<file path="config.mk">
export PLATFORM = asap7
export DESIGN_NAME = sram_bank_arbiter
export DESIGN_NICKNAME = d
export VERILOG_FILES = /design/src/rtl/sram_arb_pkg.sv /design/src/rtl/rr_arbiter.sv /design/src/rtl/sram_bank_arbiter.sv
export SDC_FILE = /design/constraint.sdc
export NUM_CORES = 1
export LEC_CHECK = 0
export ABC_AREA = 1
export CORE_MARGIN = 2
export CORE_UTILIZATION = 53
export CORNER = BC
export CTS_CLUSTER_SIZE = 12
export DETAILED_ROUTE_END_ITERATION = 10
export DONT_BUFFER_PORTS = 1
export PLACE_DENSITY = 0.76
export RECOVER_POWER = 25
export SYNTH_ARGS = -nofsm -noshare
export SYNTH_HDL_FRONTEND = slang
export SYNTH_SLANG_ARGS = --single-unit
</file>
<file path="constraint.sdc">
# times in ps, capacitances in fF
create_clock -name CLK -period 270 [get_ports CLK]
set_input_delay 81 -clock CLK [delete_from_list [all_inputs] [get_ports CLK]]
set_output_delay 81 -clock CLK [all_outputs]
set_load 2 [all_outputs]
</file>
<file path="src/rtl/sram_arb_pkg.sv">
// Shared types and default sizing for the SRAM bank arbiter.
package sram_arb_pkg;

  typedef enum logic {
    INIT,
    RUN
  } arb_state_t;

  localparam int DEF_NUM_REQ    = 2;
  localparam int DEF_ADDR_WIDTH = 13;
  localparam int DEF_DATA_WIDTH = 16;
  localparam int DEF_MEM_DEPTH  = 6144;

  // Requester index is stored binary in the tag, so up to 256 requesters.
  localparam int TAG_ID_W = 8;

  typedef struct packed {
    logic                vld;
    logic [TAG_ID_W-1:0] id;
    logic                err;
  } rsp_tag_t;

endpackage

</file>
<file path="src/rtl/rr_arbiter.sv">
// Round-robin grant over NUM_REQ requesters; the pointer moves past the winner only on a grant.
module rr_arbiter #(
  parameter int NUM_REQ = 2,
  parameter int IDX_W   = (NUM_REQ > 1) ? $clog2(NUM_REQ) : 1
) (
  input  logic               CLK,
  input  logic               RST,
  input  logic               i_en,
  input  logic [NUM_REQ-1:0] i_valid,
  output logic [NUM_REQ-1:0] o_grant,
  output logic [IDX_W-1:0]   o_idx,
  output logic               o_any
);

  logic [IDX_W-1:0] r_ptr;

  // First pass looks at or above the pointer, second pass wraps to the bottom.
  always_comb begin
    o_grant = '0;
    o_idx   = '0;
    o_any   = 1'b0;
    for (int i = 0; i < NUM_REQ; i++) begin
      if (i_en && !o_any && i_valid[i] && (IDX_W'(i) >= r_ptr)) begin
        o_any      = 1'b1;
        o_idx      = IDX_W'(i);
        o_grant[i] = 1'b1;
      end
    end
    for (int i = 0; i < NUM_REQ; i++) begin
      if (i_en && !o_any && i_valid[i]) begin
        o_any      = 1'b1;
        o_idx      = IDX_W'(i);
        o_grant[i] = 1'b1;
      end
    end
  end

  always_ff @(posedge CLK) begin
    if (RST) begin
      r_ptr <= '0;
    end else if (o_any) begin
      r_ptr <= (o_idx == IDX_W'(NUM_REQ - 1)) ? '0 : o_idx + IDX_W'(1);
    end
  end

endmodule

</file>
<file path="src/rtl/sram_bank_arbiter.sv">
// Arbitrates NUM_REQ requesters onto one single-port SRAM and routes read responses back.
// Define SRAM_ARB_INIT_EN to compile in the post-reset zero-fill sweep (INIT state).
module sram_bank_arbiter
  import sram_arb_pkg::*;
#(
  parameter int NUM_REQ    = DEF_NUM_REQ,
  parameter int ADDR_WIDTH = DEF_ADDR_WIDTH,
  parameter int DATA_WIDTH = DEF_DATA_WIDTH,
  parameter int MEM_DEPTH  = DEF_MEM_DEPTH
) (
  input  logic                          CLK,
  input  logic                          RST,
  input  logic [NUM_REQ-1:0]            req_valid,
  output logic [NUM_REQ-1:0]            req_ready,
  input  logic [NUM_REQ-1:0]            req_we,
  input  logic [NUM_REQ*ADDR_WIDTH-1:0] req_addr,
  input  logic [NUM_REQ*DATA_WIDTH-1:0] req_wdata,
  output logic [NUM_REQ-1:0]            rsp_valid,
  output logic [DATA_WIDTH-1:0]         rsp_data,
  output logic                          rsp_err,
  output logic                          init_done,
  output logic [ADDR_WIDTH-1:0]         mem_A,
  output logic                          mem_CEB,
  output logic                          mem_WEB,
  output logic [DATA_WIDTH-1:0]         mem_D,
  input  logic [DATA_WIDTH-1:0]         mem_Q
);

  localparam int IDX_W = (NUM_REQ > 1) ? $clog2(NUM_REQ) : 1;
  localparam logic [ADDR_WIDTH:0] DEPTH_L = (ADDR_WIDTH + 1)'(MEM_DEPTH);

  arb_state_t              w_state;
  logic [ADDR_WIDTH-1:0]   w_sweep_a;
  logic                    w_en;
  logic                    w_any;
  logic [NUM_REQ-1:0]      w_grant;
  logic [IDX_W-1:0]        w_idx;
  logic [ADDR_WIDTH-1:0]   w_addr;
  logic [DATA_WIDTH-1:0]   w_wdata;
  logic                    w_we;
  logic                    w_in_range;
  rsp_tag_t                r_tag;

`ifdef SRAM_ARB_INIT_EN
  arb_state_t            r_state;
  arb_state_t            w_state_nxt;
  logic [ADDR_WIDTH-1:0] r_cnt;

  always_ff @(posedge CLK) begin
    if (RST) begin
      r_state <= INIT;
      r_cnt   <= '0;
    end else begin
      r_state <= w_state_nxt;
      r_cnt   <= (r_state == INIT) ? r_cnt + ADDR_WIDTH'(1) : '0;
    end
  end

  always_comb begin
    w_state_nxt = r_state;
    if (r_state == INIT && r_cnt == ADDR_WIDTH'(MEM_DEPTH - 1)) begin
      w_state_nxt = RUN;
    end
  end

  assign w_state   = r_state;
  assign w_sweep_a = r_cnt;
`else
  assign w_state   = RUN;
  assign w_sweep_a = '0;
`endif

  assign w_en      = (w_state == RUN) && !RST;
  assign init_done = (w_state == RUN);
  assign req_ready = w_grant;

  rr_arbiter #(
    .NUM_REQ (NUM_REQ),
    .IDX_W   (IDX_W)
  ) u_rr_arbiter (
    .CLK     (CLK),
    .RST     (RST),
    .i_en    (w_en),
    .i_valid (req_valid),
    .o_grant (w_grant),
    .o_idx   (w_idx),
    .o_any   (w_any)
  );

  always_comb begin
    w_addr  = '0;
    w_wdata = '0;
    w_we    = 1'b0;
    for (int i = 0; i < NUM_REQ; i++) begin
      if (w_grant[i]) begin
        w_addr  = req_addr[i*ADDR_WIDTH +: ADDR_WIDTH];
        w_wdata = req_wdata[i*DATA_WIDTH +: DATA_WIDTH];
        w_we    = req_we[i];
      end
    end
  end

  assign w_in_range = ({1'b0, w_addr} < DEPTH_L);

  // Out-of-range accesses are accepted but never reach the macro.
  always_comb begin
    mem_CEB = 1'b1;
    mem_WEB = 1'b1;
    mem_A   = '0;
    mem_D   = '0;
    if (!RST) begin
      if (w_state == INIT) begin
        mem_CEB = 1'b0;
        mem_WEB = 1'b0;
        mem_A   = w_sweep_a;
      end else if (w_any) begin
        mem_CEB = !w_in_range;
        mem_WEB = !w_we;
        mem_A   = w_addr;
        mem_D   = w_wdata;
      end
    end
  end

  always_ff @(posedge CLK) begin
    if (RST) begin
      r_tag <= '0;
    end else begin
      r_tag.vld <= w_any && !w_we;
      r_tag.id  <= TAG_ID_W'(w_idx);
      r_tag.err <= !w_in_range;
    end
  end

  // Memory holds Q across writes, so the tag alone qualifies mem_Q one cycle later.
  always_comb begin
    rsp_valid = '0;
    rsp_err   = 1'b0;
    rsp_data  = '0;
    if (r_tag.vld && !RST) begin
      for (int i = 0; i < NUM_REQ; i++) begin
        if (r_tag.id == TAG_ID_W'(i)) rsp_valid[i] = 1'b1;
      end
      rsp_err  = r_tag.err;
      rsp_data = r_tag.err ? '0 : mem_Q;
    end
  end

endmodule

</file>
==> results of run 1 <==
[per-stage QoR]
step / total power [mW] / area (um^2) / worst slack [ps]
after floorplan: 0.0702 / 10.9 / 25.9
after CTS: 0.0920 / 10.8 / 15.3
after global placement: 0.0679 / 10.6 / 17.7
after global routing: 0.0942 / 10.8 / 9.72
after detailed placement: 0.0684 / 10.6 / 15.1
final: 0.0907 / 10.8 / 14.5
[per-layer routing]
layer  up-vias  GRT usage  share of wire
M7           -          0              0
M6           0          0              0
M5           0     0.0637           0.21
M4          76     0.0611           0.24
M3         148      0.107           0.30
M2         417      0.115           0.24
M1         334          -              -
[kinds of logic after synthesis]
group / Yosys count / synth area share
simple gates: 39 / 0.338
compound gates: 30 / 0.369
buf+inv: 26 / 0.181
flops: 4 / 0.107
other cells: 1 / 0.00403
[state kept, by name (all words and copies together) (netlist names)]
register,count
r_tag,3
u_rr_arbiter.r_ptr,1
[where the power goes]
part,leakage (nW),internal (mW),switching [mW]
combinational,4.88,0.0152,0.0264
sequential,0.643,0.0240,0.00157
clock,0.130,0.0146,0.00894
total,5.65,0.0538,0.0369
[cells in the final DEF (no fill, tap or decap)]
master / netlist / final
AO21x1: 1 / 1
OA211x2: 1 / 1
NOR2x1: 9 / 10
AND2x2: 4 / 4
AND3x1: 16 / 16
AND3x2: 1 / 1
INVx2: 3 / 3
NAND2x2: 2 / 2
DFFHQNx1: 4 / 4
TIEHIx1: 1 / 1
OAI21x1: 1 / 1
INVx1: 11 / 11
NAND2x1: 5 / 5
INVx3: 2 / 2
BUFx2: 4 / 3
NOR3x1: 1 / 1
AO22x1: 17 / 17
AO22x2: 10 / 10
[worst max-delay path, cell delays in order]
cell and delay (ps):
INVx2 4, NOR2x1 10, NAND2x2 11, INVx2 25, AO22x1 36
[worst paths after layout]
check | slack, ps | from | cells after the start | endpoint
worst max register to register | 111 | u_rr_arbiter.r_ptr | 6 | r_tag[9]
worst max-delay path | 14 | req_valid[0] | 5 | mem_D[4]
worst min-delay path | 62 | u_rr_arbiter.r_ptr | 2 | u_rr_arbiter.r_ptr
worst min register to register | 62 | u_rr_arbiter.r_ptr | 2 | u_rr_arbiter.r_ptr
[area by class of cell]
type,count,area share
clock buffer,3,0.0203
tap,32,0.0865
multi-input combinational,69,0.707
tie,1,0.00405
inverter,16,0.0743
sequential,4,0.108
==> results.sh, run 1 <==
export IMPL_status="finished, final reports clean"
export IMPL_syn_area_um2=10.9
export IMPL_cap_violations=0
export IMPL_num_fill_cells=106
export IMPL_cp_required_ps=189
export IMPL_drc=0
export IMPL_drt_total_wl_um=459
export IMPL_num_io_pins=133
export IMPL_ys_warn_count=1
export IMPL_critical_path_class="input pin to output pin"
export IMPL_cts_root_buf="BUFx2"
export IMPL_rows=16
export IMPL_yosys_area_top_type="AO22x1"
export IMPL_drtAntennaViolNets=0
export IMPL_arrival_ps=175
export IMPL_seq_area_um2=1.17
export IMPL_peakVddDrop_uv=1740
export IMPL_yosysSeqAreaShare=0.107
export IMPL_grt_pass1_vias=968
export IMPL_fp_coreArea_um2=19.1
export IMPL_tightest_slew_ps=84.2
export IMPL_cts_clk_slew_worst_paths_ps=7
export IMPL_period_share=0.946
export IMPL_ys_ff_latch=4
export IMPL_cp_max_fo=29
export IMPL_grt_usage=0.0686
export IMPL_rsz0062_at_grt="false"
export IMPL_dp_cells=122
export IMPL_drv_slew=0
export IMPL_skew_ps=0.967
export IMPL_wl_m4_um=111
export IMPL_holdWs_ps=61.7
export IMPL_fmax_mhz=3910
export IMPL_cts_buffers=3
export IMPL_hp_class="flop to flop"
export IMPL_synth_area_leaders="AO22x1 (21%), AO22x2 (13%), AND3x1 (13%)"
export IMPL_synth_top_area_share=0.205
export IMPL_ys_top_cells_by_count="AO22x1 (17), AND3x1 (16), INVx1 (11)"
export IMPL_grt_overflow=0
export IMPL_cts_resized=0
export IMPL_multiInputGateArea_um2=7.63
export IMPL_clockBufferDepth=2
export IMPL_synth_most_common_cell="AO22x1"
export IMPL_die_h_um=8.53
export IMPL_grt_pass1_wl_um=600
export IMPL_wl_m2_um=111
export IMPL_wire_per_inst_um=3.67
export IMPL_start_util=0.568
export IMPL_yosysUniqueCellTypes=22
export IMPL_route_m3_wl_um=138
export IMPL_powerDensity_nw_per_um2=8410
export IMPL_tns_ps=0
export IMPL_diodes=0
export IMPL_syn_to_final_growth_pct=-0.670
export IMPL_final_cells=125
export IMPL_routabilityCongestion=0.524
export IMPL_endpoint_kind="output pin"
export IMPL_cts_sinks=4
export IMPL_grt_max_degree=30
export IMPL_leakagePower_nw=5.65
export IMPL_fin_util=0.564
export IMPL_synthesis_nets=180
export IMPL_async_flop_share=0
export IMPL_synth_area_per_cell_um2=0.109
export IMPL_htreeDepth=1
export IMPL_drt_iter0_drc=9
export IMPL_hold_viol_final=0
export IMPL_avgViaCountPerCell=7.80
export IMPL_setup_viol=0
export IMPL_fin_crit_ps=256
export IMPL_drive_gt1_frac=0.280
export IMPL_cp_start_kind="input pin"
export IMPL_dpl_hpwl_um=427
export IMPL_finalNetCount=175
export IMPL_die_area_um2=72.7
export IMPL_slew_headroom=0.737
export IMPL_cts_tree="done"
export IMPL_die_w_um=8.53
export IMPL_synthCells=100
export IMPL_hold_buffers=0
export IMPL_first_pass_iters=2
export IMPL_yosys_most_used_dff="DFFHQNx1"
export IMPL_cts_setup_buffers=0
export IMPL_port_buffers=0
export IMPL_insertion_delay_ps=25
export IMPL_vias=975
No activity file was read; power rests on OpenSTA's default activity.
==> run 2, diff against run 1 <==
Settings changed: CORE_ASPECT_RATIO set to 1.1, CORE_MARGIN 2 to 1.5.
==> results.sh, run 2 (synthesis results as in run 1) <==
export IMPL_tns_ps=0
export IMPL_cts_sinks=4
export IMPL_cpMaxStageDelayCell="AO22x1"
export IMPL_holdWs_ps=61.7
export IMPL_pwr_share_comb=0.456
export IMPL_largest_register_ffs=3
export IMPL_grt_pass1_wl_um=522
export IMPL_cts_resized=0
export IMPL_leakagePower_nw=5.65
export IMPL_start_util=0.555
export IMPL_finalNetCount=175
export IMPL_switching_share=0.405
export IMPL_crit_path_max_incr_delay_ps=36
export IMPL_port_buffers=0
export IMPL_setup_worst_path_start="req_valid[0]"
export IMPL_hold_buffers=0
export IMPL_cts_setup_buffers=0
export IMPL_hold_viol_final=0
export IMPL_r2r_start="u_rr_arbiter.r_ptr"
export IMPL_cts_clk_slew_worst_paths_ps=7
export IMPL_dp_cells=124
export IMPL_cp_top_family="compound AO/OA/AOI/OAI gates"
export IMPL_syn_to_final_growth_pct=-0.133
export IMPL_fmax_mhz=3900
export IMPL_drtAntennaViolNets=0
export IMPL_cts_buffers=3
export IMPL_final_cells=127
export IMPL_r2r_setup_slack_ps=110
export IMPL_arrival_ps=175
export IMPL_hp_class="flop to flop"
export IMPL_die_h_um=7.75
export IMPL_grt_max_degree=30
export IMPL_switchingPower_mw=0.0366
export IMPL_avgViaCountPerCell=7.60
export IMPL_p_clk_frac=0.261
export IMPL_htreeDepth=1
export IMPL_fin_crit_ps=256
export IMPL_layout_common_cells="AO22x1 (17), AND3x1 (16), INVx1 (11)"
export IMPL_regMostFlops="r_tag"
export IMPL_die_w_um=7.32
export IMPL_cts_tree="done"
export IMPL_drt_total_wl_um=383
export IMPL_cts_root_buf="BUFx2"
export IMPL_die_area_um2=56.7
export IMPL_worstPathCellList="INVx2, NOR2x1, NAND2x2, INVx2, AO22x1"
export IMPL_internal_power_mw=0.0538
export IMPL_rsz0062_at_grt="false"
export IMPL_diodes=0
export IMPL_endpoint_kind="output pin"
export IMPL_crit_top_cell="INVx2"
export IMPL_top_regs="r_tag (3), u_rr_arbiter.r_ptr (1)"
export IMPL_fin_util=0.554
export IMPL_slew_headroom=0.738
export IMPL_critPathBufInv=2
export IMPL_dpl_hpwl_um=348
export IMPL_skew_ps=0.669
export IMPL_powerDensity_nw_per_um2=8330
export IMPL_pwr_share_seq=0.283
export IMPL_insertion_delay_ps=25
export IMPL_final_common_cell="AO22x1"
export IMPL_status="finished, final reports clean"
export IMPL_peakVddDrop_uv=1770
export IMPL_drive_gt1_frac=0.280
export IMPL_routabilityCongestion=0.533
export IMPL_min_delay_start="u_rr_arbiter.r_ptr"
export IMPL_grt_overflow=0
export IMPL_drt_iter0_drc=9
export IMPL_num_io_pins=133
export IMPL_critical_path_class="input pin to output pin"
export IMPL_grt_pass1_vias=972
export IMPL_first_pass_iters=2
export IMPL_cp_max_fo=29
export IMPL_vias=965
export IMPL_cp_required_ps=189
export IMPL_tightest_slew_ps=83.9
export IMPL_period_share=0.949
export IMPL_fp_coreArea_um2=19.6
export IMPL_setup_viol=0
export IMPL_drc=0
export IMPL_grt_usage=0.0748
export IMPL_rows=17
export IMPL_cap_violations=0
export IMPL_drv_slew=0
export IMPL_wire_per_inst_um=3.02
export IMPL_clockBufferDepth=2
export IMPL_cp_start_kind="input pin"
## run 2: cell counts in the layout (fill, tap and decap cells not counted)
Identical to the previous run, type by type.
## run 2: stage by stage
stage / setup slack [ps] / instance area [um^2] / total power [mW]
after floorplan: 25.9 / 10.9 / 0.0702
after global placement: 19.3 / 10.7 / 0.0673
after detailed placement: 15.3 / 10.7 / 0.0677
after CTS: 14.2 / 10.9 / 0.0913
after global routing: 9.94 / 10.8 / 0.0931
final: 13.9 / 10.8 / 0.0904
## run 2: area by class of cell
cell class	count	area [um^2]
Tap cell	34	0.991
Sequential cell	4	1.17
Fill cell	100	8.73
Inverter	16	0.802
Multi-Input combinational cell	69	7.63
Clock buffer	3	0.219
Tie cell	1	0.0437
## run 2: layer usage
| layer | GRT usage | vias up | part of all wire | wire length [um] |
|---|---|---|---|---|
| M7 | 0 | - | 0 | 0 |
| M5 | 0.0765 | 0 | 0.19 | 72 |
| M4 | 0.0588 | 63 | 0.21 | 82 |
| M3 | 0.0985 | 152 | 0.28 | 107 |
| M6 | 0 | 0 | 0 | 0 |
| M2 | 0.149 | 416 | 0.31 | 120 |
| M1 | - | 334 | - | - |
## run 2: final timing paths
path	to	cells past startpoint
max reg2reg	r_tag[9]	6
min reg2reg	r_tag[1]	3
min	r_tag[1]	3
max	mem_D[1]	5
## run 2: power groups by stage
| stage | Combinational (mW) | Clock [mW] | Sequential [mW] |
|---|---|---|---|
| floorplan | 0.0447 | 0 | 0.0256 |
| global placement | 0.0413 | 0 | 0.0260 |
| detailed placement | 0.0417 | 0 | 0.0260 |
| CTS | 0.0419 | 0.0238 | 0.0256 |
| global route | 0.0431 | 0.0244 | 0.0257 |
| finish | 0.0412 | 0.0236 | 0.0256 |
## run 2: worst min-delay path, stage by stage, from the launching register on
cell      delay (ps)
DFFHQNx1          43
NAND2x1           11
NAND2x2           12
INVx1              6
==> run 3, diff against run 2 <==
Settings changed: BUFFER_PORTS_ARGS set to -buffer_cell BUFx2_ASAP7_75t_R, CORE_MARGIN 1.5 to not set, CORE_UTILIZATION 53 to 31, DONT_BUFFER_PORTS 1 to not set, PLACE_DENSITY 0.76 to 0.87.
==> results.sh, run 3 (synthesis results as in run 1) <==
export IMPL_status="finished, final reports clean"
export IMPL_dpl_hpwl_um=402
export IMPL_holdWs_ps=62.2
export IMPL_cts_tree="done"
export IMPL_wl_m4_um=118
export IMPL_critPathBufInv=5
export IMPL_avgViaCountPerCell=5.39
export IMPL_powerDensity_nw_per_um2=6540
export IMPL_cp_top_family="buffers and inverters"
export IMPL_cts_clk_slew_worst_paths_ps=7
export IMPL_drt_iter0_drc=16
export IMPL_num_fill_cells=209
export IMPL_cts_sinks=4
export IMPL_cpMaxStageDelayCell="AO22x2"
export IMPL_worst_r2r_endpoint="r_tag[0]"
export IMPL_hp_class="flop to flop"
export IMPL_fp_coreArea_um2=33.4
export IMPL_grt_pass1_wl_um=666
export IMPL_multiInputGateArea_um2=7.84
export IMPL_grt_pass1_vias=1441
export IMPL_r2r_setup_slack_ps=121
export IMPL_first_pass_iters=4
export IMPL_whs_endpoint="u_rr_arbiter.r_ptr"
export IMPL_leakagePower_nw=14.7
export IMPL_clockBufferDepth=2
export IMPL_rows=22
export IMPL_cp_start_kind="input pin"
export IMPL_largest_register_ffs=3
export IMPL_syn_to_final_growth_pct=114
export IMPL_layout_common_cells="BUFx2 (111), BUFx3 (27), AO22x2 (17)"
export IMPL_r2r_start="u_rr_arbiter.r_ptr"
export IMPL_fin_area_um2=23.2
export IMPL_regMostFlops="r_tag"
export IMPL_diodes=0
export IMPL_drive_gt1_frac=0.758
export IMPL_grt_overflow=0
export IMPL_final_cells=284
export IMPL_final_common_cell="BUFx2"
export IMPL_num_io_pins=133
export IMPL_htreeDepth=1
export IMPL_reg2regPathDepth=8
export IMPL_slew_headroom=0.755
export IMPL_vias=1531
export IMPL_finalNetCount=322
export IMPL_die_area_um2=62.7
export IMPL_cp_required_ps=189
export IMPL_seq_area_um2=1.17
export IMPL_path_depth=8
export IMPL_wire_per_inst_um=1.71
export IMPL_start_util=0.326
export IMPL_die_h_um=8.21
export IMPL_cts_buffers=3
export IMPL_p_total_mw=0.152
export IMPL_finalWorstSetupSlack_ps=2.64
export IMPL_dp_cells=273
export IMPL_preCtsSetupSlack_ps=-5.34
export IMPL_dpl_instance_area_um2=21.3
export IMPL_crit_path_max_incr_delay_ps=19
export IMPL_endpoint_kind="output pin"
export IMPL_period_share=0.990
export IMPL_fmax_mhz=3740
export IMPL_drtAntennaViolNets=0
export IMPL_port_buffers=131
export IMPL_rsz0062_at_grt="false"
export IMPL_setup_viol=0
export IMPL_arrival_ps=186
export IMPL_routabilityCongestion=0.611
export IMPL_route_m3_wl_um=177
export IMPL_grt_usage=0.0816
export IMPL_drc=0
export IMPL_top_layer="M5"
export IMPL_grt_max_degree=30
export IMPL_die_w_um=7.64
export IMPL_drt_total_wl_um=487
export IMPL_peakVddDrop_uv=3230
export IMPL_hold_viol_final=0
export IMPL_fin_crit_ps=267
export IMPL_insertion_delay_ps=25
export IMPL_critical_path_class="input pin to output pin"
export IMPL_skew_ps=1.03
export IMPL_hold_buffers=0
export IMPL_tightest_slew_ps=78.3
export IMPL_top_regs="r_tag (3), u_rr_arbiter.r_ptr (1)"
export IMPL_min_path_cells=2
export IMPL_wl_m2_um=156
export IMPL_drv_slew=0
export IMPL_cts_root_buf="BUFx2"
export IMPL_cap_violations=0
export IMPL_cp_max_fo=7
export IMPL_worstPathCellList="BUFx4f, INVx3, NOR2x2, NAND2x2, INVx4, BUFx6f, AO22x2, BUFx3"
export IMPL_min_delay_start="u_rr_arbiter.r_ptr"
## run 3: cell count changes in the layout (fill, tap and decap cells not counted), moves of 2 or more
cell	before	now
INVx4	0	3
NOR2x2	0	2
BUFx4f	0	2
BUFx2	3	111
BUFx6f	0	8
AO22x2	10	17
AO22x1	17	10
BUFx3	0	27
NOR2x1	10	8
## run 3: final cells by class
type                    count  share of cell area
flip-flops and latches      4              0.0502
inverters                  16              0.0383
well taps                  44              0.0552
multi-input cells          69               0.338
repair inverters            2             0.00628
tie cells                   1             0.00188
repair buffers            145               0.501
clock buffers               3             0.00942
## run 3: repair_timing
| action | 4_1_cts | 5_1_grt |
|---|---|---|
| pin swaps | 0 | 10 |
| endpoints found under the setup margin | 11 | 29 |
| cloned | 0 | 6 |
| setup buffers | 0 | 2 |
| resized for setup | 4 | 54 |
## run 3: worst max path at each step
stage                      endpoint    startpoint  slack [ps]
after CTS                  mem_D[0]  req_valid[0]          -1
final                      mem_D[6]  req_valid[0]           3
after detailed placement    mem_WEB  req_valid[1]          -5
after floorplan            mem_A[0]  req_valid[1]          26
after global placement      mem_WEB  req_valid[1]          -4
after global routing      mem_D[12]  req_valid[0]         0.4
## run 3: worst register-to-register path: stages, from the launching register on
cell and delay, ps:
DFFHQNx1 47, INVx2 9, NAND2x1 15, NAND2x2 11, BUFx3 15, NOR2x1 7, NOR2x1 13, BUFx3 17
NOR2x1 6
## run 3: where the power goes
| group | leakage (nW) | total, mW | switching, mW | internal [mW] |
|---|---|---|---|---|
| clock network | 0.130 | 0.0235 | 0.00888 | 0.0146 |
| registers | 0.643 | 0.0256 | 0.00159 | 0.0240 |
| logic | 13.9 | 0.103 | 0.0420 | 0.0607 |
## run 3: through the flow
| stage | util | TNS (ps) |
|---|---|---|
| after floorplan | - | 0 |
| after global placement | 0.640 | -4.54 |
| after detailed placement | 0.640 | -8.79 |
| after CTS | 0.648 | -3.48 |
| after global routing | 0.696 | 0 |
| final | 0.696 | 0 |
## run 3: layer usage
metal / global-route usage / vias up
M2: 0.165 / 704
M5: 0.0440 / 0
M1: - / 628
M6: 0 / 0
M3: 0.125 / 165
M7: 0 / -
M4: 0.0756 / 34
